`config.mk`:
```
export PLATFORM = asap7
export DESIGN_NAME = tick_accum
export DESIGN_NICKNAME = d
export VERILOG_FILES = /design/src/rtl/tick_accum_pkg.sv /design/src/rtl/tick_accum_minmax_upd.sv /design/src/rtl/tick_accum.sv
export SDC_FILE = /design/constraint.sdc
export NUM_CORES = 1
export LEC_CHECK = 0
export BUFFER_PORTS_ARGS = -buffer_cell BUFx2_ASAP7_75t_R
export CAP_MARGIN = 20
export CORE_MARGIN = 0.5
export CORE_UTILIZATION = 60
export CORNER = WC
export DETAILED_ROUTE_END_ITERATION = 12
export PLACE_DENSITY_LB_ADDON = 0.2
export SYNTH_ARGS = -nofsm -noshare
export SYNTH_HDL_FRONTEND = slang
export SYNTH_SLANG_ARGS = --single-unit
```
`constraint.sdc`:
```
# times in ps, capacitances in fF
create_clock -name clk -period 1645 [get_ports clk]
set_input_delay 329 -clock clk [delete_from_list [all_inputs] [get_ports clk]]
set_output_delay 329 -clock clk [all_outputs]
set_load 0.5 [all_outputs]
```
`src/rtl/tick_accum_pkg.sv`:
```
// tick_accum_pkg: shared state encoding, default widths and sum-width helper for tick_accum.
//  Contents: state_t (ST_ACCUM/ST_HOLD), DEF_WIDTH, DEF_LOG2_N, DROP_W, sum_w().
package tick_accum_pkg;
   typedef enum logic {ST_ACCUM = 1'b0, ST_HOLD = 1'b1} state_t;
   localparam int DEF_WIDTH  = 32;
   localparam int DEF_LOG2_N = 3;
   localparam int DROP_W     = 16;
   function automatic int sum_w(input int width, input int log2_n);
      return width + log2_n;
   endfunction
endpackage

```
`src/rtl/tick_accum_minmax_upd.sv`:
```
// minmax_upd: running extreme register (MODE 0 = min, MODE 1 = max) with init/enable.
//  Ports: clk, rst_n (sync, active-low), init (reload neutral value), en (fold d in),
//         d (candidate sample), q (registered extreme), upd (extreme including d, combinational).
module minmax_upd #(
   parameter int WIDTH = 32,
   parameter bit MODE  = 1'b0
) (
   input  logic             clk,
   input  logic             rst_n,
   input  logic             init,
   input  logic             en,
   input  logic [WIDTH-1:0] d,
   output logic [WIDTH-1:0] q,
   output logic [WIDTH-1:0] upd
);
   // Neutral element: all-ones for min, zero for max, so the first sample always wins.
   localparam logic [WIDTH-1:0] INIT_VAL = MODE ? '0 : '1;
   always_comb upd = (MODE ? (d > q) : (d < q)) ? d : q;
   always_ff @(posedge clk) begin
      if (!rst_n)    q <= INIT_VAL;
      else if (init) q <= INIT_VAL;
      else if (en)   q <= upd;
   end
endmodule

```
`src/rtl/tick_accum.sv`:
```
// tick_accum: batches 2**LOG2_N tick samples into one min/max/mean record with valid/ready.
//  Ports: clk, rst_n (sync, active-low), clear (restart batch), sample_valid/sample_data (input
//         sample strobe), out_valid/out_ready (record handshake), out_min/out_max/out_mean,
//         busy (batch in progress), dropped (samples refused while holding).
//  Option: TICK_ACCUM_DROP_CNT_EN enables the saturating dropped counter; otherwise dropped is 0.
module tick_accum
   import tick_accum_pkg::*;
#(
   parameter int WIDTH  = DEF_WIDTH,
   parameter int LOG2_N = DEF_LOG2_N
) (
   input  logic              clk,
   input  logic              rst_n,
   input  logic              clear,
   input  logic              sample_valid,
   input  logic [WIDTH-1:0]  sample_data,
   output logic              out_valid,
   input  logic              out_ready,
   output logic [WIDTH-1:0]  out_min,
   output logic [WIDTH-1:0]  out_max,
   output logic [WIDTH-1:0]  out_mean,
   output logic              busy,
   output logic [DROP_W-1:0] dropped
);
   localparam int SUM_W = sum_w(WIDTH, LOG2_N);
   localparam logic [LOG2_N:0] LAST = (LOG2_N+1)'((1 << LOG2_N) - 1);
   state_t            state;
   logic [LOG2_N:0]   cnt;
   logic [SUM_W-1:0]  sum, sum_nxt;
   logic [WIDTH-1:0]  min_r, max_r, min_upd, max_upd;
   logic              take, last;
   always_comb take = !clear && state == ST_ACCUM && sample_valid;
   always_comb last = cnt == LAST;
   always_comb sum_nxt = sum + SUM_W'(sample_data);
   always_comb busy = state == ST_ACCUM && cnt != '0;
   // Extremes reload on clear and on the batch-closing sample, in the same edge the record is latched.
   minmax_upd #(.WIDTH(WIDTH), .MODE(1'b0)) u_min (
      .clk(clk), .rst_n(rst_n), .init(clear | (take & last)), .en(take),
      .d(sample_data), .q(min_r), .upd(min_upd)
   );
   minmax_upd #(.WIDTH(WIDTH), .MODE(1'b1)) u_max (
      .clk(clk), .rst_n(rst_n), .init(clear | (take & last)), .en(take),
      .d(sample_data), .q(max_r), .upd(max_upd)
   );
   always_ff @(posedge clk) begin
      if (!rst_n) begin
         state     <= ST_ACCUM;
         cnt       <= '0;
         sum       <= '0;
         out_valid <= 1'b0;
         out_min   <= '0;
         out_max   <= '0;
         out_mean  <= '0;
      end else if (clear) begin
         state     <= ST_ACCUM;
         cnt       <= '0;
         sum       <= '0;
         out_valid <= 1'b0;
      end else if (state == ST_ACCUM) begin
         if (sample_valid && last) begin
            out_min   <= min_upd;
            out_max   <= max_upd;
            out_mean  <= sum_nxt[SUM_W-1:LOG2_N];
            out_valid <= 1'b1;
            state     <= ST_HOLD;
            cnt       <= '0;
            sum       <= '0;
         end else if (sample_valid) begin
            sum <= sum_nxt;
            cnt <= cnt + 1'b1;
         end
      end else if (out_ready) begin
         out_valid <= 1'b0;
         state     <= ST_ACCUM;
      end
   end
`ifdef TICK_ACCUM_DROP_CNT_EN
   // Counts refused samples in HOLD, handshake cycle included; only rst_n clears it.
   always_ff @(posedge clk) begin
      if (!rst_n) dropped <= '0;
      else if (!clear && state == ST_HOLD && sample_valid && dropped != '1) dropped <= dropped + 1'b1;
   end
`else
   always_comb dropped = '0;
`endif
endmodule

```
Word level (Yosys, flattened, before mapping)
Index checks and enable logic that the tools add are counted.
{ "word_totals": {"output_inout_bits": 114, "inputBits": 37, "wordCells": 45, "reg_bits": 201} }
{ "classes": {"bitwise": 5, "reduce_logical": 13, "n_lt_le_gt_ge": 2, "add_sub_neg": 2, "muxes": 12, "n_eq_ne": 2} }
{ "ops": {"columns": ["cell", "n"], "rows": [
  ["35-bit 2-to-1 mux", 2],
  ["32-bit 2-to-1 mux", 2],
  ["35-bit by 32-bit adder with 35-bit output", 1],
  ["32-bit greater-than comparator", 1],
  ["32-bit less-than comparator", 1],
  ["4-bit 2-to-1 mux", 2],
  ["1-bit 2-to-1 mux", 6],
  ["4-bit by 1-bit adder with 4-bit output (second input constant)", 1],
  ["4-bit by 3-bit equality test with 1-bit output (second input constant)", 1],
  ["1-bit logical AND", 4],
  ["2-bit AND reduction", 2],
  ["2-bit nonzero test", 2],
  ["4-bit nonzero test", 1],
  ["2-bit OR reduction", 2],
  ["1-bit NOT", 3],
  ["3-bit AND reduction", 1],
  ["2-bit inequality test (second input constant)", 1],
  ["1-bit AND", 1],
  ["1-bit zero test", 1],
  ["1-bit OR", 1]
]} }

Depth between registers and ports, before layout
Gate-level depths: netlist of run 1.
{ "logic_depth": {"depth_word": 6, "mapped_depth": 12, "mapped_depth_nobuf": 11} }

Cells and area by module
A second synthesis of run 1 with hierarchy kept.
{ "unflattened": {"hier_cells": 1898, "hier_area_um2": 219.429} }
{ "modules_own_cells": {"columns": ["mod", "n_inst", "area_per_inst_um2", "seq_area_each_um2", "cells_each"], "rows": [
  ["tick_accum", 1, 126.788, 39.949, 1072],
  ["minmax_upd (u_min)", 1, 52.298, 9.331, 483],
  ["minmax_upd (u_max)", 1, 40.343, 9.331, 343]
]} }

Least setup slack after synthesis of run 1
OpenSTA, ideal clock, no wires.
{ "synth_timing": {"path_kind": "in2reg", "start": "input port sample_data[0]", "end": "register out_mean[29]", "stages": 12, "n_path_buf": 2, "slack_ps": 777.1, "setup_time_ps": 8.5, "required_ps": 1636.5, "arrival_time_ps": 859.4, "path_cell_list": "BUFx2 -> AND2x2 -> FAx1 -> MAJx2 -> OA211x2 -> OA31x2 -> OA21x2 -> OA21x2 -> OA21x2 -> XNOR2x2 -> OA211x2 -> BUFx2"} }
{ "synth_between": {"elab_chain_cells": 1} }
{ "synth_rtl": {"columns": ["item", "line_no", "rtl"], "rows": [
  ["start, declared", "tick_accum.sv:16", "input logic [WIDTH-1:0] sample_data,"],
  ["35-bit by 32-bit adder with 35-bit output", "tick_accum.sv:34", "always_comb sum_nxt = sum + SUM_W'(sample_data);"],
  ["end signal, assigned", "tick_accum.sv:63", "out_mean <= sum_nxt[SUM_W-1:LOG2_N];"],
  ["end, declared", "tick_accum.sv:21", "output logic [WIDTH-1:0] out_mean,"]
]} }
Every way passes these cells.
A chain may end at the register's enable or synchronous reset.

Worst setup path after layout of run 1
{ "layout_timing": {"start": "input port sample_data[22]", "end": "register u_min.q[5]"} }
{ "layout_between": {"elab_chain_cells": 2} }
{ "layout_rtl": {"columns": ["item", "line_no", "rtl"], "rows": [
  ["32-bit less-than comparator", "tick_accum_minmax_upd.sv:18", "always_comb upd = (MODE ? (d > q) : (d < q)) ? d : q;"],
  ["32-bit 2-to-1 mux", "tick_accum_minmax_upd.sv:18", null],
  ["end signal, assigned", "tick_accum_minmax_upd.sv:22", "else if (en) q <= upd;"],
  ["end, declared", "tick_accum_minmax_upd.sv:13", "output logic [WIDTH-1:0] q,"]
]} }
Every way passes these cells.

==> results by group, run 1 <==
Floorplanning
  – Core Box Area: 319 sq um
  – Die width: approximately 19 microns
  – Initial Utilization: approximately 60%
  – Die Ht: ~19 microns
  – Die Area: roughly 360 sq um
  – Row count: 66
  – Io pins: 151

Routing
  – Total Routed Length: 3.86 mm
  – Via density: ~8.0
  – DR pass1 iterations: 4
  – DRC: 0
  – Final ANT Viol Nets: 0
  – Drt wl/cell: ~2.2 microns
  – Vias: about 14000
  – Drt initial violations: 367

Logic synthesis
  – Syn Area/Cell: approximately 0.12 sq um
  – Mapped Cells: ~1600
  – Distinct cells, synth: between 40 and 50
  – Asr flop ratio synth: 0%
  – Synthesized flop and latch total: 201
  – Sequential share of the synthesized area: between 30% and 40%
  – Synthesized area: 193 sq um
  – Ys flop type: DFFHQNx1
  – Yosys warning total: 1

Outcome
  – Outcome: finished clean

Clocking
  – Reg clk slew, reported paths: approximately 22 ps
  – Post_cts resized: 0
  – Worst skew pair latency: 143 ps
  – Total CTS buffers: 26
  – Clock sinks: roughly 200
  – Max Root-Sink Buffers: 3
  – # hold bufs at CTS: 0
  – H-tree level count: 1
  – Post-CTS setup buffer count: 0
  – Clock root buffer: BUFx4
  – TritonCTS clock tree: done

Min path
  – Worst Hold Depth: 1
  – Hold Path Origin: out_min[9]
  – Worst hold path type: reg -> reg
  – WHS Endpoint: out_min[9]

Timing
  – Crit path time final: 973 ps
  – Tcrit/Tclk final: approximately three fifths
  – Slew Limit Fails: 0
  – Final setup viols: 0
  – Fin. Hold Viols: 0
  – Max-slew headroom: roughly a tenth
  – Total negative slack: 0 ps
  – Skew final: 11.0 ps
  – Slew @ Worst Pin: 290 ps
  – Max Clock Freq: slightly above 1000 MHz
  – RSZ-0062 raised after global routing: no

Critical path
  – Critical R2R Capture: u_min.q[5]
  – WP data required: approximately 1800 ps
  – Crit path launch type: input pin
  – WS Path Type: in -> reg
  – CP arrival: 1101 ps
  – WP buf/inv: 3
  – Max stage delay cell, worst path: BUFx2
  – Setup crit end kind: register
  – Crit path cell chain: BUFx2 -> XOR2x2 -> OA211x2 -> OA211x2 -> OA21x2 -> OR3x1 -> AOI21x1 -> BUFx5 -> AND2x2 -> BUFx2 -> NOR2x1 -> OR3x1
  – R2R depth: 11
  – CP Max Fanout: between 90 and 100
  – Cell family with most CP delay: buffers and inverters
  – Slowest stage delay, CP: about 120 ps
  – Critical R2R Launch: u_min.q[23]
  – R2R Setup Slk: between 800 and 900 ps

Layout
  – Diodes inserted: 0
  – Synthesis-to-finish area growth: 4.94%
  – Layout Cells excl Fill: between 1500 and 2000
  – Layout Utilization: around 64%
  – Final nets: 1625
  – Share of layout cells above drive strength 1: 37.7%

Global route
  – Largest net degree at the start of global routing: ~110
  – First-pass GRT wire length: 6.08 mm
  – GRT Util Overall: between 10% and 20%
  – Number of global-route vias before repair: around 12000
  – GRT overflow: 0

Placement
  – DP HPWL: about 2.7 mm
  – Placed Cells incl. Taps: around 1700
  – GPL Wtd Cong: about 0.6
  – # port buffers: between 100 and 150

Power
  – Power Density: 1360 mW/mm^2
  – Total chip power: approximately 0.00027 W
  – Worst VDD drop: 0.656 mV
  – Leak: around 2600 nW

Run
  – Max-cap viol count: 0
[cells in the mapped netlist (2+ instances only)]
library cell | number | area [sq um]
AND2x2 | 86 | 7.52
INVx1 | 155 | 6.78
OA22x2 | 3 | 0.437
OAI22x1 | 4 | 0.583
XOR2x2 | 42 | 6.74
OAI21x1 | 9 | 1.05
NOR3x1 | 3 | 0.481
AO22x1 | 32 | 4.20
OR3x1 | 74 | 6.47
AOI22x1 | 6 | 0.875
AO32x1 | 9 | 1.05
AO221x1 | 12 | 1.75
OA211x2 | 116 | 13.5
AO222x2 | 3 | 0.525
XNOR2x2 | 58 | 9.30
OR4x1 | 2 | 0.204
OA21x2 | 35 | 3.57
NOR2x1 | 79 | 6.91
NAND2x1 | 103 | 9.01
MAJx2 | 28 | 3.67
AND5x1 | 5 | 0.583
AND4x1 | 30 | 3.06
BUFx3 | 22 | 1.92
BUFx6f | 3 | 0.437
BUFx2 | 132 | 9.62
OA222x2 | 3 | 0.525
AO211x2 | 2 | 0.467
AOI21x1 | 13 | 1.52
AND3x1 | 100 | 8.75
DFFHQNx1 | 201 | 58.6
AO21x1 | 79 | 6.91
OR2x2 | 33 | 2.89
AOI211x1 | 65 | 11.4
NAND3x1 | 2 | 0.321
[layer usage]
| metal | vias to the layer above | global-route usage [%] | wire, microns |
|---|---|---|---|
| M1 | 5389 | - | - |
| M2 | 7556 | 32.9 | 1600 |
| M3 | 839 | 23.7 | 1740 |
| M4 | 122 | 2.73 | 399 |
| M5 | 2 | 2.64 | 113 |
| M6 | 2 | 0 | 0 |
| M7 | - | 0 | 0 |
[how the worst max path moves through the flow]
stage,start,endpoint,cells after the start
5_1_grt,sample_data[31],u_max.q[1],12
6_report,sample_data[22],u_min.q[5],12
2_1_floorplan,sample_data[0],out_mean[29],12
4_1_cts,sample_data[31],u_max.q[4],12
3_5_place_dp,sample_data[31],u_max.q[4],12
3_3_place_gp,sample_data[31],u_max.q[21],12
[state kept, by name (all words and copies together) (netlist names)]
name,cells
out_max,32
u_max.q,32
sum,35
out_min,32
cnt,4
u_min.q,32
out_valid,1
state,1
out_mean,32
[worst reg2reg max path, stage delays in order (launching register included)]
cell and delay (ps):
DFFHQNx1 98, XOR2x2 52, OA211x2 61, OA211x2 59, OA21x2 37, OR3x1 48
AOI21x1 21, BUFx5 116, AND2x2 111, BUFx2 119, NOR2x1 46, OR3x1 50
[cells by family (layout without fill, tap and decap cells)]
logic type | Yosys count | in the layout | synth area share [%]
simple gates | 519 | 519 | 24.1
flops | 201 | 201 | 30.4
xor+xnor | 100 | 100 | 8.32
buf+inv | 312 | 345 | 9.73
other cells | 1 | 16 | 0.0227
fa+ha+maj | 29 | 29 | 2.01
compound gates | 394 | 394 | 25.4
[stage by stage]
step                hold slack, ps  area, sq um  setup slack [ps]
floorplan                     82.5          193               777
global placement              85.1          196               537
detailed placement            84.8          196               530
CTS                           86.5          202               679
global route                  87.2          202               662
finish                        85.1          202               672
[power breakdown]
part	leakage [nW]	switching, W	internal (W)	total, W
clock	110	0.0000404	0.0000530	0.0000935
sequential	536	0.00000328	0.000118	0.000122
combinational	1960	0.0000300	0.0000272	0.0000592
total	2600	0.0000738	0.000198	0.000275
[final cells by class]
type | count | area (sq um)
fillers | 1794 | 116
multi-input cells | 1042 | 115
flip-flops and latches | 201 | 58.6
repair buffers | 145 | 10.7
inverters | 155 | 6.82
clock buffers | 44 | 6.14
well taps | 132 | 3.85
tie cells | 16 | 0.700
clock inverters | 1 | 0.0729
[placed cells by master (no fill, tap or decap), types with 28 or more instances in the layout]
cell type and count:
AND2x2 86, AND3x1 100, AND4x1 30, AO21x1 77, AO22x1 32, AOI211x1 65
BUFx2 151, DFFHQNx1 201, INVx1 154, MAJx2 28, NAND2x1 103, NOR2x1 79
OA211x2 116, OA21x2 35, OR2x2 33, OR3x1 74, XNOR2x2 58, XOR2x2 42
(Power assumes the default switching activity.)
==> run 2, diff against run 1 <==
ABC_AREA = 1   (was not set)
clock period = 1010 ps   (was 1645 ps; I/O delays follow)
==> results by group, run 2 <==
Outcome
  – Outcome: finished clean

Critical path
  – Crit path launch type: input pin
  – Setup crit end kind: register
  – Critical R2R Capture: out_max[22]
  – R2R Setup Slk: 371 ps (-444 ps)
  – WP buf/inv: 4 (+1)
  – CP arrival: 749 ps (-353 ps)
  – WS Path Type: in -> reg
  – Slowest stage delay, CP: 93 ps (-23 ps)
  – CP Max Fanout: 22 (-77%)
  – Critical R2R Launch: u_max.q[31]
  – Max stage delay cell, worst path: BUFx3
  – WP data required: 1119 ps (-655 ps)
  – Crit path cell chain: BUFx2 -> AND2x2 -> NOR2x1 -> NAND2x1 -> NOR3x1 -> INVx1 -> NOR2x1 -> NAND2x1 -> NOR2x1 -> INVx1 -> OAI21x1 -> BUFx3 -> NAND2x1 -> NAND2x1 -> AOI21x1
  – Cell family with most CP delay: simple AND/OR/NAND/NOR gates
  – Most used cell, CP: NAND2x1
  – R2R depth: 12 (+1)

Floorplanning
  – Core Box Area: 340 sq um (+6.8%)
  – Initial Utilization: 61.0% (+0.43 points)
  – Die Area: 384 sq um (+7.1%)
  – Die width: 19.6 microns (+3.5%)
  – Die Ht: 19.6 microns (+3.5%)
  – Io pins: 151 (unchanged)
  – Row count: 68 (+3.0%)

Logic synthesis
  – Adder-Cell Fraction of Synth Area: 1.36% (-0.65 points)
  – Synth top area cells: DFFHQNx1, AOI21x1, NAND2x1
  – Post-synthesis compound-gate area fraction: 31.4% (+6.0 points)
  – Asr flop ratio synth: 0% (unchanged)
  – Synthesized area: 207 sq um (+7.5%)
  – Synth top cells by count: INVx1, NAND2x1, AOI21x1, DFFHQNx1, NOR2x1
  – Distinct cells, synth: 32 (-22%)
  – Most numerous cell in the Yosys netlist: INVx1
  – Simple-gate share of the synthesized area: 22.0% (-2.1 points)
  – Post-synth top area share: 28.3% (-2.1 points)
  – Ys flop type: DFFHQNx1
  – Mapped Cells: 1827 (+17%)
  – Largest family of logic cells by synthesized area: compound AO/OA/AOI/OAI gates
  – Yosys warning total: 1 (unchanged)
  – Leading area contributor after synthesis: DFFHQNx1
  – XOR/XNOR Fraction of Synth Area: 6.58% (-1.7 points)
  – Synthesized flop and latch total: 201 (unchanged)
  – Syn Area/Cell: 0.113 sq um (-8.4%)
  – Sequential share of the synthesized area: 28.3% (-2.1 points)

Global route
  – GRT Util Overall: 14.1% (+1.5 points)
  – GRT overflow: 0 (unchanged)
  – First-pass GRT wire length: 7.07 mm (+16%)
  – Number of global-route vias before repair: 14073 (+14%)
  – Largest net degree at the start of global routing: 65 (-38%)

Layout
  – Layout Cells excl Fill: 2061 (+19%)
  – Max reg flops: 35 (unchanged)
  – Filler cells: 1965 (+9.5%)
  – Share of layout cells above drive strength 1: 24.2% (-14 points)
  – Final nets: 1946 (+20%)
  – Design Area, Final: 221 sq um (+9.3%)
  – Synthesis-to-finish area growth: 6.71%
  – FF+latch area: 58.6 sq um (unchanged)
  – Most common cell after layout, fill and taps aside: INVx1
  – Largest reg by FF count: sum
  – Diodes inserted: 0 (unchanged)
  – Footprint of the multi-input gates: 127 sq um (+10%)
  – Most frequent cells in the layout: INVx1, NAND2x1, AOI21x1

Clocking
  – # hold bufs at CTS: 0 (unchanged)
  – H-tree level count: 1 (unchanged)
  – Reg clk slew, reported paths: 22 ps (about the same)
  – Max Root-Sink Buffers: 3 (unchanged)
  – Post_cts resized: 0 (unchanged)
  – Total CTS buffers: 26 (unchanged)
  – Post-CTS setup buffer count: 0 (unchanged)
  – TritonCTS clock tree: done
  – Clock root buffer: BUFx4
  – Worst skew pair latency: 144 ps (about the same)
  – Clock sinks: 201 (unchanged)

Routing
  – Total Routed Length: 4.53 mm (+18%)
  – DR pass1 iterations: 4 (unchanged)
  – Drt wl/cell: 2.20 microns (-1.0%)
  – Via density: 7.32 (-8.6%)
  – Drt initial violations: 144 (-61%)
  – Final ANT Viol Nets: 0 (unchanged)
  – Vias: 15094 (+8.5%)
  – DRC: 0 (unchanged)

Timing
  – Total negative slack: 0 ps (unchanged)
  – Slew @ Worst Pin: 284 ps (-5.67 ps)
  – Tcrit/Tclk final: between 60% and 70%
  – Max-slew headroom: 11.2% (+1.8 points)
  – RSZ-0062 raised after global routing: no
  – Max Clock Freq: between 1500 and 2000 MHz
  – Final setup viols: 0 (unchanged)
  – Fin. Hold Viols: 0 (unchanged)
  – Skew final: 10.6 ps (-0.419 ps)
  – Slew Limit Fails: 0 (unchanged)
  – Crit path time final: around 640 ps

Placement
  – # port buffers: 134 (unchanged)
  – GPL Wtd Cong: 0.580 (-2.1%)
  – Placed cell areas: 215 sq um (+9.5%)
  – DP HPWL: 3.39 mm (+24%)
  – Placed Cells incl. Taps: 2016 (+19%)

Power
  – Worst VDD drop: 0.917 mV (+40%)
  – Leak: 2730 nW (+4.9%)
  – Power Density: 2020 mW/mm^2 (+49%)

Min path
  – Worst Hold Depth: 1 (unchanged)
  – Worst hold path type: reg -> reg
  – WHS Endpoint: cnt[2]
  – Hold Path Origin: cnt[2]

Run
  – Max-cap viol count: 0 (unchanged)
## run 2: power breakdown
part	internal, W	leakage, nW	switching [W]
combinational	0.0000344	2080	0.0000560
sequential	0.000190	537	0.00000469
clock	0.0000910	116	0.0000680
total	0.000316	2730	0.000129
## run 2: final cells by class
| cell class | instances | area share, % |
|---|---|---|
| Multi-Input combinational cell | 1214 | 57.4 |
| Timing Repair Buffer | 151 | 5.11 |
| Clock buffer | 45 | 2.91 |
| Sequential cell | 201 | 26.5 |
| Inverter | 298 | 5.94 |
| Tap cell | 136 | 1.79 |
| Tie cell | 16 | 0.316 |
## run 2: worst max-delay path by stage
stage	cells after the start	startpoint	to	slack, ps
finish	15	sample_data[11]	out_max[22]	370
global route	12	u_max.q[27]	out_max[23]	355
CTS	12	u_max.q[31]	out_max[19]	382
detailed placement	15	sample_data[11]	out_max[22]	236
global placement	8	rst_n	u_max.q[27]	247
floorplan	12	sample_data[30]	u_min.q[1]	381
## run 2: routing by layer
metal  GRT usage (%)  share of wire [%]  vias to the layer above  routed length, microns
M2              31.9                 37                     8222                    1670
M1                 -                  -                     5916                       -
M5              2.74                2.8                        2                     127
M4              3.02                9.1                      136                     413
M6                 0                  0                        0                       0
M3              30.7                 51                      818                    2320
M7                 0                  0                        -                       0
## run 2: per-stage QoR
stage / utilization [%] / total power, W / hold slack, ps / setup slack (ps)
after floorplan: - / 0.000283 / 81.2 / 381
after global placement: 63.2 / 0.000293 / 84.5 / 247
after detailed placement: 63.2 / 0.000294 / 85.1 / 236
after CTS: 65.1 / 0.000447 / 85.5 / 382
after global routing: 65.1 / 0.000458 / 85.1 / 355
final: 65.1 / 0.000447 / 85.2 / 370
## run 2: kinds of logic after synthesis
logic type,after synthesis
xor gates and xnor gates,85
and+or+nand+nor,514
buffers and inverters,411
AOI/OAI and AO/OA,594
other,1
DFF,201
adders and majority gates,21
